--- src/rtl/row_sequencer.sv ---
// row_sequencer
//   Control stage ahead of the row mux. After a start pulse it walks the mux
//   Select port through rows 0..SEL_SIZE-1. Each selected row is registered and
//   offered downstream through a valid/ready handshake, tagged with its row
//   index and a last-row flag. A one-cycle done pulse follows the handshake of
//   the final row.
//
//   Every row takes one LOAD cycle (capture Mux_Out) and at least one SEND
//   cycle (offer the row until it is accepted). With row_ready held high the
//   sequencer therefore delivers one row every 2 cycles, and a full frame takes
//   2*SEL_SIZE cycles from start to done.
//
//   Optional build macro: ROW_SEQ_STALL_CNT_EN
//     defined   : stall_cnt counts SEND cycles with row_ready low. It saturates
//                 at 16'hFFFF, is cleared by reset and by an accepted start,
//                 and holds its value in IDLE so it can be read after done.
//     undefined : stall_cnt is tied to zero and no counter is built.
//
// Ports
//   clk        system clock, rising edge
//   reset      synchronous, active-high reset
//   start      one-cycle frame start, honoured only in IDLE
//   abort      synchronous abort, returns to IDLE on the next edge
//   Select     registered row select to the mux
//   Mux_Out    combinational row data from the mux for the current Select
//   row_data   registered row presented downstream
//   row_idx    row number of row_data
//   row_last   high with row_valid on the final row of the frame
//   row_valid  row_data valid
//   row_ready  downstream accept (a row moves when row_valid & row_ready)
//   busy       high in any state other than IDLE
//   done       one-cycle pulse after the final row handshake
//   stall_cnt  backpressure counter (see macro above)
module row_sequencer #(
    parameter int OUT_SIZE = 532,
    parameter int SEL_SIZE = 28,
    parameter int SEL_BIT  = 5
) (
    input  logic                clk,
    input  logic                reset,
    input  logic                start,
    input  logic                abort,
    output logic [SEL_BIT-1:0]  Select,
    input  logic [OUT_SIZE-1:0] Mux_Out,
    output logic [OUT_SIZE-1:0] row_data,
    output logic [SEL_BIT-1:0]  row_idx,
    output logic                row_last,
    output logic                row_valid,
    input  logic                row_ready,
    output logic                busy,
    output logic                done,
    output logic [15:0]         stall_cnt
);

    typedef enum logic [1:0] {
        IDLE = 2'd0,
        LOAD = 2'd1,
        SEND = 2'd2
    } state_t;

    localparam logic [SEL_BIT-1:0] LAST_SEL = SEL_BIT'(SEL_SIZE - 1);

    state_t state;
    state_t state_nxt;
    logic   handshake;

    // row_valid is only ever high in SEND, so this is the accept condition.
    assign handshake = row_valid & row_ready;

    // State register
    always_ff @(posedge clk) begin
        if (reset) begin
            state <= IDLE;
        end else begin
            state <= state_nxt;
        end
    end

    // Next-state logic; abort overrides every transition
    always_comb begin
        state_nxt = state;
        if (abort) begin
            state_nxt = IDLE;
        end else begin
            case (state)
                IDLE:    if (start) state_nxt = LOAD;
                LOAD:    state_nxt = SEND;
                SEND:    if (handshake) state_nxt = row_last ? IDLE : LOAD;
                default: state_nxt = IDLE;
            endcase
        end
    end

    // Output logic
    always_comb begin
        busy = (state != IDLE);
    end

    // Select walk and downstream row register. row_last is cleared together
    // with row_valid so that it is never seen high without a valid row.
    // On abort row_data and row_idx keep their last values.
    always_ff @(posedge clk) begin
        if (reset) begin
            Select    <= '0;
            row_data  <= '0;
            row_idx   <= '0;
            row_last  <= 1'b0;
            row_valid <= 1'b0;
            done      <= 1'b0;
        end else begin
            done <= 1'b0;
            if (abort) begin
                Select    <= '0;
                row_last  <= 1'b0;
                row_valid <= 1'b0;
            end else begin
                case (state)
                    LOAD: begin
                        row_data  <= Mux_Out;
                        row_idx   <= Select;
                        row_last  <= (Select == LAST_SEL);
                        row_valid <= 1'b1;
                    end
                    SEND: begin
                        if (handshake) begin
                            row_valid <= 1'b0;
                            row_last  <= 1'b0;
                            if (row_last) begin
                                Select <= '0;
                                done   <= 1'b1;
                            end else begin
                                Select <= Select + SEL_BIT'(1);
                            end
                        end
                    end
                    default: ;
                endcase
            end
        end
    end

`ifdef ROW_SEQ_STALL_CNT_EN
    logic [15:0] stall_q;

    always_ff @(posedge clk) begin
        if (reset) begin
            stall_q <= '0;
        end else if ((state == IDLE) && start && !abort) begin
            stall_q <= '0;
        end else if ((state == SEND) && !row_ready && (stall_q != 16'hFFFF)) begin
            stall_q <= stall_q + 16'd1;
        end
    end

    assign stall_cnt = stall_q;
`else
    assign stall_cnt = 16'h0000;
`endif

endmodule
--- config.mk ---
export PLATFORM = ihp-sg13g2
export DESIGN_NAME = row_sequencer
export DESIGN_NICKNAME = d
export VERILOG_FILES = /design/src/rtl/row_sequencer.sv
export SDC_FILE = /design/constraint.sdc
export NUM_CORES = 1
export LEC_CHECK = 0
export BUFFER_PORTS_ARGS = -buffer_cell sg13g2_buf_2
export CORE_AREA = 18 18 300 513
export CTS_BUF_LIST = sg13g2_buf_16
export DETAILED_ROUTE_END_ITERATION = 8
export DIE_AREA = 0 0 318 531
export SLEW_MARGIN = 20
export SYNTH_ARGS = -nofsm -noshare
export SYNTH_HDL_FRONTEND = slang
export SYNTH_SLANG_ARGS = --single-unit
--- constraint.sdc ---
create_clock -name clk -period 1.4 [get_ports clk]
set_input_delay 0 -clock clk [delete_from_list [all_inputs] [get_ports clk]]
set_output_delay 0 -clock clk [all_outputs]
set_load 0.02 [all_outputs]
# Word-level counts from Yosys, hierarchy flattened
# Cells that the tools add are included.
# W data, S select, Z words.
dict set report totals {
  out_inout_bits 562
  in_bits 537
  register_bits 547
}
dict set report classes {
  addsub 1
  n_reduce_logical 9
  eq_ne 5
  n_bitwise 4
  muxes 9
}
# operator n
set op_table {}
lappend op_table {{$reduce_and A2 Y1} 4}
lappend op_table {{$pmux W2 S3} 1}
lappend op_table {{$add A5 B1 Y5 const B} 1}
lappend op_table {{$eq A5 B5 Y1 const B} 1}
lappend op_table {{$mux W5} 1}
lappend op_table {{$mux W2} 2}
lappend op_table {{$ne A2 B2 Y1 const B} 2}
lappend op_table {{$pmux W1 S2} 2}
lappend op_table {{$reduce_bool A2 Y1} 2}
lappend op_table {{$reduce_or A4 Y1} 1}
lappend op_table {{$mux W1} 3}
lappend op_table {{$not A1 Y1} 3}
lappend op_table {{$eq A2 B1 Y1 const B} 1}
lappend op_table {{$eq A2 B2 Y1 const B} 1}
lappend op_table {{$logic_not A2 Y1} 1}
lappend op_table {{$reduce_or A2 Y1} 1}
lappend op_table {{$and A1 B1 Y1} 1}

# Logic depth before layout (Yosys ltp)
# Gate-level depths: netlist of the first run.
dict set report logic_depth {
  word_depth 3
  mapped_depth 8
  ltp_nobuf 4
}

# Worst setup path after synthesis of the first run
# OpenSTA, ideal clock, no wires.
dict set report synth_timing {
  kind {register to register}
  startpoint {register state[1]}
  endpoint {register row_data[0]}
  t_required_ps 1268
  period_less_slack_ps 1007
  path_stages_with_launch 9
  slack_ps 393
  arrival_ps 874
  cell_sequence {dfrbpq_1 -> nand2b_2 -> buf_8 -> or2_2 -> buf_16 -> buf_16 -> buf_16 -> nand2_2 -> a21oi_2}
}
dict set report synth_between {
  elab_chain_len 2
}
# element line
set synth_rtl {}
lappend synth_rtl {{from (decl)} 63} ;# state_t state;
lappend synth_rtl {{from (signal assigned)} 75} ;# state <= state_nxt;
lappend synth_rtl {{$eq A2 B1 Y1} 117} ;# case (state)
lappend synth_rtl {{$reduce_and A2 Y1 (no source line)} -}
lappend synth_rtl {{to (signal assigned)} 119} ;# row_data <= Mux_Out;
lappend synth_rtl {{to (decl)} 45} ;# output logic [OUT_SIZE-1:0] row_data,
# Every way passes these cells.
# A chain may end at the register's enable or synchronous reset.

# Worst setup path after layout of the first run
dict set report layout_timing {
  startpoint {register state[1]}
  endpoint {register row_data[130]}
}
# The elaborated chain is that of the path after synthesis.

==> results.py, run 1 <==
metrics = {
    "timing": {
        "slew_violations": 0,
        "worst_slew_pin_slew_ns": 0.291,
        "final.period_utilization_pct": 94.3,
        "timing.setup.tns_ns": 0,
        "period_needed_ns": 1.32,
        "maxSlewHeadroom_pct": 88.4,
        "finalClockSkew_ns": 0.00590,
        "fanout_violations": 1,
        "rsz0062_at_grt": "no",
        "max_freq_mhz": 758,
        "timing.final.setup_violations": 0,
        "final_hold_viol_count": 0,
    },
    "synth": {
        "syn_avg_cell_area_um2": 21.7,
        "synth_top_area_share_pct": 51.2,
        "synth_top_cell_by_area": "sg13g2_dfrbpq_1",
        "yosysWarningCount": 1,
        "ys_seq_area_share_pct": 51.2,
        "netlist-cell-type-count": 23,
        "postSynthRegisterBits": 547,
        "post_synth_instance_area_um2": 52300,
        "synthTopCellsByArea": "sg13g2_dfrbpq_1 51%, sg13g2_nand2_2 21%, sg13g2_a21oi_2 14%",
        "number_of_instances_in_the_synthesized_netlist": 2411,
    },
    "critical_path": {
        "crit-reg2reg-capture": "row_data[130]",
        "cp_max_fo": 8,
        "kind_of_end_point_of_the_critical_path": "register",
        "crit_arrival_ns": 1.53,
        "timing.critical_path.required_ns": 1.61,
        "timing.critical_path.cells": "nand2b_2, or2_2, buf_8, buf_4, buf_1, nand2_2, a21oi_2",
        "critPathKind": "register to register",
        "crit_path_max_incr_delay_ns": 0.25,
        "rr_worst_depth": 7,
        "ff2ff_setup_slack_ns": 0.08,
        "startpoint_type_of_the_worst_setup_path": "register",
        "reg2reg_from": "state[1]",
        "critical-path-slowest-cell": "sg13g2_buf_1",
    },
    "clocking": {
        "clock_tree_from_tritoncts": "done",
        "insertion_delay_ns": 0.34,
        "clk_transition_reported_paths_ns": 0.03,
        "cts.repair_timing.setup_buffer_count": 0,
        "cts_num_sinks": 547,
        "buffers_from_clock_root_to_sink_at_most": 3,
        "htreeDepth": 4,
        "cts_root_buf": "sg13g2_buf_16",
        "cts_buffers": 86,
    },
    "hold_path": {
        "hold-path-endpoint": "row_data[344]",
        "timing.hold.worst_path_depth": 4,
        "holdCritStartpoint": "Mux_Out[344]",
        "min_path_type": "input pin to register",
    },
    "cells_and_area": {
        "commonest_cells_after_routing_fill_and_taps_aside": "1176 x sg13g2_buf_2, 1000 x sg13g2_nand2_2, 547 x sg13g2_dfrbpq_1, 547 x sg13g2_tiehi, 539 x sg13g2_dlygate4sd3_1",
        "fin_nets": 5346,
        "antenna_cells": 0,
        "final_layout_size_suffix_gt1_share_pct": 59.0,
        "mostFrequentLayoutCell": "sg13g2_buf_2",
        "area_delta_synth_final_pct": 46.7,
        "design_area_um2": 76800,
    },
    "detailed_routing": {
        "drt_first_iter_violations": 1348,
        "dr_total_vias": 24450,
        "finalWirelength_um": 157000,
        "route.detailed.wl_per_inst_um": 32.7,
        "remaining_drc_errors": 0,
        "via_per_inst": 5.07,
        "detail_route.first_pass.iterations": 6,
        "length_of_routed_wiring_on_metal2_um": 72400,
        "metal4WireLength_um": 3250,
        "postRouteAntennaNets": 0,
        "metal3_wirelength_um": 81600,
    },
    "floorplan": {
        "chipHeight_um": 531,
        "design.core.area_um2": 138000,
        "num_io_pins": 1099,
        "placement_rows": 130,
        "die_area_um2": 169000,
        "floorplan.initialDensity_pct": 37.8,
        "die_w_um": 318,
        "tapcell.inserted": 0,
    },
    "flow_run": {
        "maxCapViolCount": 0,
    },
    "outcome": {
        "failed_checks": "max-fanout violations",
        "run_status": "complete, but fails checks",
    },
    "grt": {
        "grt_pass1_vias": 26345,
        "grt_max_degree": 17,
        "grt_antenna_before_repair": 1,
        "overflow": 0,
        "grt_usage_pct": 11.8,
        "wire_length_of_the_first_global_routing_pass_um": 222000,
    },
    "power_and_ir_drop": {
        "leakagePower_nw": 4560,
        "power-per-cell-area_nw_per_um2": 526,
        "vdd_ir_max_mv": 13.9,
    },
    "placement": {
        "number_of_i_o_port_buffers": 1082,
        "placed_cell_area_um2": 63500,
        "hpwlAfterDp_um": 122000,
        "place.gp.congestion": 0.691,
    },
}
-- synth_stat cells --
library cell	number
sg13g2_inv_1	3
sg13g2_nand2_2	1000
sg13g2_or2_1	2
sg13g2_buf_16	119
sg13g2_nor3_1	6
sg13g2_or2_2	2
sg13g2_a21oi_1	44
sg13g2_tiehi	1
sg13g2_nor2_1	5
sg13g2_nand2b_2	1
sg13g2_buf_1	73
sg13g2_buf_8	3
sg13g2_nand2b_1	3
sg13g2_nor2_2	1
sg13g2_tielo	1
sg13g2_a21oi_2	500
sg13g2_nand3_1	1
sg13g2_nand2_1	81
sg13g2_nor4_1	3
sg13g2_a21o_1	1
sg13g2_buf_2	11
sg13g2_dfrbpq_1	547
sg13g2_xnor2_1	3
-- stage by stage --
stage               hold slack, ns  setup WS [ns]  instances  utilization, %  power (mW)
floorplan                   0.0992          0.393       2972               -        23.2
global route                0.0894        0.00335       4819            55.5        41.3
CTS                        0.00114          0.100       4818            55.4        40.4
global placement             0.166          0.141       4182            45.9        24.2
finish                       0.199         0.0800       4819            55.5        40.4
detailed placement           0.169          0.115       4182            45.9        24.2
-- what timing repair did --
action / 4_1_cts / 5_1_grt
hold endpoints to repair: 542 / 1
setup endpoints to repair: 0 / 1
resized for setup: 0 / 1
hold buffers: 538 / 1
-- worst max path at each step --
stage / cells past startpoint / start / end / slack, ns
3_3_place_gp: 7 / state[1] / row_data[32] / 0.14
5_1_grt: 7 / state[1] / row_data[213] / 0.003
3_5_place_dp: 7 / state[1] / row_data[132] / 0.12
6_report: 7 / state[1] / row_data[130] / 0.08
4_1_cts: 7 / state[1] / row_data[104] / 0.1
2_1_floorplan: 8 / state[1] / row_data[0] / 0.39
-- power breakdown --
part / switching, mW / internal, mW
clock: 5.15 / 10.2
combinational: 1.67 / 1.71
sequential: 0.137 / 21.6
-- layout make-up --
cell class              count  area, um^2
clock buffers              98        4450
fillers                  7154       61700
inverters                   3        16.3
multi-input cells        1653       19400
flip-flops and latches    547       26800
tie cells                 563        4090
repair buffers           1955       22000
-- layer usage --
metal,track usage (%),vias to the layer above,part of all wire (%)
Metal1,-,12474,-
Metal2,25.7,11501,46
Metal3,21.5,453,52
Metal4,0.346,22,2.1
Metal5,0,-,0.13
-- cells by family (layout without fill, tap and decap cells) --
logic type                Yosys count  count (layout)  share of synthesized area [%]
buffers and inverters             209            2056                           11.7
other                               2             563                         0.0277
xor gates and xnor gates            3               3                         0.0832
AOI/OAI and AO/OA                 545             545                           14.7
and+or+nand+nor                  1105            1105                           22.4
DFF                               547             547                           51.2
-- sequential cells by signal, indices dropped and copies added, names as in the netlist --
signal	cells
Select	5
row_last	1
done	1
state	2
row_valid	1
row_idx	5
row_data	532
-- worst max-delay path, delay by kind of cell (launching register included) --
kind,cells,cell delay [ns]
buffers and inverters,3,0.50
and+or+nand+nor,3,0.39
AOI/OAI and AO/OA,1,0.09
DFF,1,0.20
Note: power is estimated with default switching activity, not from simulation.
==> run 2, diff against run 1 <==
REMOVE_ABC_BUFFERS = 1   (was not set)
==> run 2 against run 1 <==
Compared with the run above:
- the run still ends with max-fanout violations unresolved
- die area is the same
- flip-flop and latch count is the same
- routed wire length shrank 1.7%
- first-iteration DRC count shrank 11%
- sequential power is essentially flat
==> results.py, run 2 (synthesized netlist as in run 1, its figures left out) <==
metrics = {
    "outcome": {
        "run_status": "complete, but fails checks",
        "failed_checks": "max-fanout violations",
    },
    "power_and_ir_drop": {
        "internal_power_mw": 33.4,
        "combinational_share_of_power_pct": 8.3,
        "vdd_ir_max_mv": 23.4,
        "power-per-cell-area_nw_per_um2": 526,
        "seq_power_share_pct": 53.7,
        "fraction_of_power_spent_switching_nets_pct": 17.2,
        "power.switching_mw": 6.97,
        "leakagePower_nw": 4570,
        "power.share.clock_pct": 38.0,
    },
    "detailed_routing": {
        "dr_total_vias": 24122,
        "route.detailed.wl_per_inst_um": 32.1,
        "postRouteAntennaNets": 0,
        "drt_first_iter_violations": 1198,
        "remaining_drc_errors": 0,
        "detail_route.first_pass.iterations": 4,
        "via_per_inst": 5.00,
        "finalWirelength_um": 155000,
    },
    "critical_path": {
        "timing.critical_path.required_ns": 1.57,
        "crit-reg2reg-capture": "row_data[491]",
        "critPathKind": "register to register",
        "kind_of_end_point_of_the_critical_path": "register",
        "reg2reg_from": "state[1]",
        "crit_arrival_ns": 1.51,
        "startpoint_type_of_the_worst_setup_path": "register",
        "ff2ff_setup_slack_ns": 0.07,
        "rr_worst_depth": 8,
        "cp_max_fo": 8,
    },
    "cells_and_area": {
        "finish.utilization_pct": 55.5,
        "final_layout_size_suffix_gt1_share_pct": 58.9,
        "area_delta_synth_final_pct": 46.8,
        "most_flop_heavy_register": "row_data",
        "design_area_um2": 76900,
        "antenna_cells": 0,
        "mostFrequentLayoutCell": "sg13g2_buf_2",
        "biggestRegsByFlops": "row_data x532, Select x5, row_idx x5",
        "commonest_cells_after_routing_fill_and_taps_aside": "1183 x sg13g2_buf_2, 1000 x sg13g2_nand2_2, 547 x sg13g2_dfrbpq_1, 547 x sg13g2_tiehi, 543 x sg13g2_dlygate4sd3_1",
        "largest_register_ffs": 532,
        "fin_nets": 5351,
    },
    "placement": {
        "hpwlAfterDp_um": 119000,
        "placed_cell_area_um2": 63500,
        "place.gp.congestion": 0.676,
        "number_of_i_o_port_buffers": 1082,
    },
    "timing": {
        "maxSlewHeadroom_pct": 88.4,
        "period_needed_ns": 1.33,
        "finalClockSkew_ns": 0.00808,
        "rsz0062_at_grt": "no",
        "final.period_utilization_pct": 95.3,
        "timing.final.setup_violations": 0,
        "max_freq_mhz": 750,
        "slew_violations": 0,
        "worst_slew_pin_slew_ns": 0.291,
        "fanout_violations": 1,
        "final_hold_viol_count": 0,
    },
    "floorplan": {
        "tapcell.inserted": 0,
        "design.core.area_um2": 138000,
        "placement_rows": 130,
        "chipHeight_um": 531,
        "die_area_um2": 169000,
        "num_io_pins": 1099,
        "die_w_um": 318,
        "floorplan.initialDensity_pct": 37.8,
    },
    "clocking": {
        "clk_transition_reported_paths_ns": 0.03,
        "htreeDepth": 4,
        "cts_root_buf": "sg13g2_buf_16",
        "cts_buffers": 86,
        "insertion_delay_ns": 0.34,
        "cts_num_sinks": 547,
        "clock_tree_from_tritoncts": "done",
        "buffers_from_clock_root_to_sink_at_most": 3,
    },
    "grt": {
        "grt_pass1_vias": 26686,
        "grt_usage_pct": 11.6,
        "overflow": 0,
        "wire_length_of_the_first_global_routing_pass_um": 220000,
        "grt_max_degree": 17,
        "grt_antenna_before_repair": 1,
    },
    "hold_path": {
        "holdCritStartpoint": "Mux_Out[204]",
        "timing.hold.worst_path_depth": 4,
        "hold-path-endpoint": "row_data[204]",
        "min_path_type": "input pin to register",
    },
    "flow_run": {
        "maxCapViolCount": 0,
    },
}
-- run 2: cell count changes in the layout (fill, tap and decap cells not counted) --
cell,delta
sg13g2_buf_4,-13
sg13g2_dlygate4sd3_1,+4
sg13g2_buf_2,+7
sg13g2_buf_1,+2
sg13g2_buf_8,+5
-- run 2: metrics by stage --
stage	setup slack [ns]	total power, mW	hold WS [ns]	std cells	setup TNS (ns)
2_1_floorplan	-8.92	23.2	0.0499	2766	-4778.81
3_3_place_gp	0.144	24.1	0.165	4179	0
6_report	0.0662	40.4	0.203	4824	0
4_1_cts	0.0254	40.5	0.0322	4823	0
5_1_grt	0.00506	41.4	0.104	4824	0
3_5_place_dp	-0.0174	24.1	0.167	4182	-0.0902
-- run 2: per-layer routing --
layer,up-vias,track usage (%),routed length (um)
Metal5,-,0.0262,173
Metal4,13,0.371,3690
Metal3,505,21.2,79500
Metal2,11125,25.3,71400
Metal1,12479,-,-
-- run 2: worst max-delay path, cell delays in order, from the launching register on --
cell,delay [ns]
sg13g2_dfrbpq_1,0.19
sg13g2_nand2b_2,0.16
sg13g2_nor2_2,0.09
sg13g2_buf_8,0.11
sg13g2_buf_8,0.09
sg13g2_buf_8,0.08
sg13g2_buf_1,0.15
sg13g2_nand2_1,0.12
sg13g2_a21oi_1,0.17
-- run 2: timing repair --
action | in CTS | in global routing
endpoints found under the setup margin | 0 | 18
setup buffers | 0 | 1
gates resized for setup | 0 | 6
hold buffers | 543 | 0
endpoints found under the hold margin | 540 | 0
-- run 2: layout make-up --
| class | count | area, um^2 |
|---|---|---|
| clock buffers | 98 | 4450 |
| fillers | 7097 | 61600 |
| inverters | 3 | 16.3 |
| multi-input cells | 1653 | 19400 |
| flip-flops and latches | 547 | 26800 |
| tie cells | 563 | 4090 |
| repair buffers | 1960 | 22100 |
-- run 2: how the worst max path moves through the flow --
stage | startpoint | endpoint | slack, ns
5_1_grt | state[1] | row_data[430] | 0.005
2_1_floorplan | state[1] | row_data[475] | -8.92
6_report | state[1] | row_data[491] | 0.07
3_5_place_dp | state[1] | row_data[430] | -0.02
4_1_cts | state[1] | row_data[430] | 0.03
3_3_place_gp | state[1] | row_data[122] | 0.14
-- run 2: power groups by stage --
stage                     Combinational (mW)  Sequential, mW  Clock, mW
after floorplan                         1.17            22.0          0
after global placement                  2.27            21.9          0
after detailed placement                2.27            21.9          0
final                                   3.37            21.7       15.3
after global routing                    3.57            21.7       16.1
after CTS                               3.27            21.7       15.5
==> run 3, diff against run 2 <==
CTS_BUF_LIST = sg13g2_buf_8   (was sg13g2_buf_16)
==> run 3 against run 2 <==
Compared with the run above:
- the run still ends with max-fanout violations unresolved
- via count rose by 0.30%
- final cell count barely moved
- clock skew rose by 0.0059 ns
- cell area shrank 2.9%
- non-clock buffer count fell by 6
- critical path type unchanged
- largest power group unchanged
==> results.py, run 3 (synthesized netlist as in run 1, its figures left out) <==
metrics = {
    "outcome": {
        "run_status": "complete, but fails checks",
        "failed_checks": "max-fanout violations",
    },
    "floorplan": {
        "die_w_um": 318,
        "die_area_um2": 169000,
        "chipHeight_um": 531,
        "tapcell.inserted": 0,
        "placement_rows": 130,
        "design.core.area_um2": 138000,
        "num_io_pins": 1099,
        "floorplan.initialDensity_pct": 37.8,
    },
    "placement": {
        "hpwlAfterDp_um": 119000,
        "number_of_i_o_port_buffers": 1082,
        "place_ws_ns": -0.0174,
        "placed_cell_area_um2": 63500,
        "place.detailed.instances": 4182,
        "place.gp.congestion": 0.676,
    },
    "timing": {
        "final_hold_viol_count": 0,
        "worst_slew_pin_slew_ns": 0.279,
        "final_worst_path_setup_slack_ns": 0.0817,
        "period_needed_ns": 1.32,
        "timing.setup.tns_ns": 0,
        "fanout_violations": 1,
        "max_freq_mhz": 759,
        "timing.final.setup_violations": 0,
        "rsz0062_at_grt": "no",
        "hold-worst-slack_ns": 0.168,
        "finalClockSkew_ns": 0.0140,
        "slew_violations": 0,
        "maxSlewHeadroom_pct": 88.9,
        "final.period_utilization_pct": 94.2,
    },
    "critical_path": {
        "kind_of_end_point_of_the_critical_path": "register",
        "crit_arrival_ns": 1.56,
        "crit_path_max_incr_delay_ns": 0.21,
        "ff2ff_setup_slack_ns": 0.08,
        "critPathKind": "register to register",
        "timing.critical_path.mode_cell": "sg13g2_buf_8",
        "critical-path-slowest-cell": "sg13g2_dfrbpq_1",
        "cp_max_fo": 7,
        "timing.critical_path.required_ns": 1.64,
        "timing.critical_path.cells": "nand2b_2, or2_2, buf_8, buf_8, buf_1, nand2_1, a21oi_1",
        "startpoint_type_of_the_worst_setup_path": "register",
    },
    "power_and_ir_drop": {
        "vdd_ir_max_mv": 16.3,
        "power-per-cell-area_nw_per_um2": 461,
        "leakagePower_nw": 4620,
        "fin_total_pwr_mw": 34.4,
    },
    "clocking": {
        "clock_tree_from_tritoncts": "done",
        "cts_num_sinks": 547,
        "htreeDepth": 4,
        "cts_root_buf": "sg13g2_buf_8",
        "insertion_delay_ns": 0.38,
        "cts.repair_timing.setup_buffer_count": 0,
        "cts_buffers": 86,
        "clk_transition_reported_paths_ns": 0.04,
        "buffers_from_clock_root_to_sink_at_most": 3,
    },
    "cells_and_area": {
        "biggestRegsByFlops": "row_data x532, Select x5, row_idx x5",
        "design_area_um2": 74600,
        "most_flop_heavy_register": "row_data",
        "mostFrequentLayoutCell": "sg13g2_buf_2",
        "multi_input_gate_area_in_the_final_layout_um2": 19400,
        "fin_nets": 5345,
        "seq_area_um2": 26800,
        "nFillCells": 7333,
        "fin_cells": 4821,
        "largest_register_ffs": 532,
        "commonest_cells_after_routing_fill_and_taps_aside": "1183 x sg13g2_buf_2, 1000 x sg13g2_nand2_2, 547 x sg13g2_dfrbpq_1, 547 x sg13g2_tiehi, 538 x sg13g2_dlygate4sd3_1",
        "area_delta_synth_final_pct": 42.6,
        "final_layout_size_suffix_gt1_share_pct": 59.0,
        "finish.utilization_pct": 53.9,
    },
    "detailed_routing": {
        "finalWirelength_um": 153000,
        "metal3_wirelength_um": 78800,
        "postRouteAntennaNets": 0,
        "via_per_inst": 5.02,
        "detail_route.first_pass.iterations": 5,
        "dr_total_vias": 24195,
        "route.detailed.wl_per_inst_um": 31.8,
        "remaining_drc_errors": 0,
        "metal4WireLength_um": 2980,
        "length_of_routed_wiring_on_metal2_um": 71300,
        "drt_first_iter_violations": 1265,
    },
    "grt": {
        "wire_length_of_the_first_global_routing_pass_um": 218000,
        "grt_max_degree": 17,
        "overflow": 0,
        "grt_antenna_before_repair": 2,
        "grt_usage_pct": 11.5,
        "grt_pass1_vias": 26439,
    },
    "hold_path": {
        "min_path_type": "input pin to register",
    },
    "flow_run": {
        "maxCapViolCount": 0,
    },
}
## run 3: cell types whose count changed in the layout (fill, tap and decap cells not counted), sizes merged
cell,delta
dlygate4sd3,-5
inv,+3
antennanp,+1
buf,-2
## run 3: what timing repair did
item / 4_1_cts / 5_1_grt
endpoints found under the setup margin: 8 / 12
gates cloned: 0 / 0
resized for setup: 1 / 3
hold buffers: 538 / 0
hold endpoints to repair: 542 / 0
pin swaps: 0 / 1
## run 3: power by group
part	internal [mW]	total (mW)	switching, mW
clock	5.10	9.42	4.31
combinational	1.71	3.35	1.64
sequential	21.5	21.6	0.132
total	28.3	34.4	6.09
## run 3: cell type report
| cell class | count | share of cell area [%] |
|---|---|---|
| Sequential cell | 547 | 35.9 |
| Multi-Input combinational cell | 1653 | 26.0 |
| Clock inverter | 3 | 0.0267 |
| Inverter | 3 | 0.0219 |
| Clock buffer | 97 | 3.07 |
| Tie cell | 563 | 5.48 |
| Timing Repair Buffer | 1954 | 29.5 |
| Antenna cell | 1 | 0.00729 |
## run 3: routing by layer
layer   up-vias  share of wire, %  track usage, %
Metal2    11268                47            25.2
Metal5        -             0.028               0
Metal1    12468                 -               -
Metal3      451                51            21.0
Metal4        8               1.9           0.219
## run 3: worst max-delay path: cells and delay by family (launching register included)
kind | cells | cell delay, ns
buf+inv | 3 | 0.41
compound gates | 1 | 0.10
flops | 1 | 0.21
simple gates | 3 | 0.46
## run 3: final timing paths
check / startpoint / endpoint / cells after the start
setup / recovery: state[1] / row_data[482] / 7
hold / removal: Mux_Out[263] / row_data[263] / 4
setup reg to reg: state[1] / row_data[482] / 7
hold reg to reg: row_data[4] / row_data[4] / 2
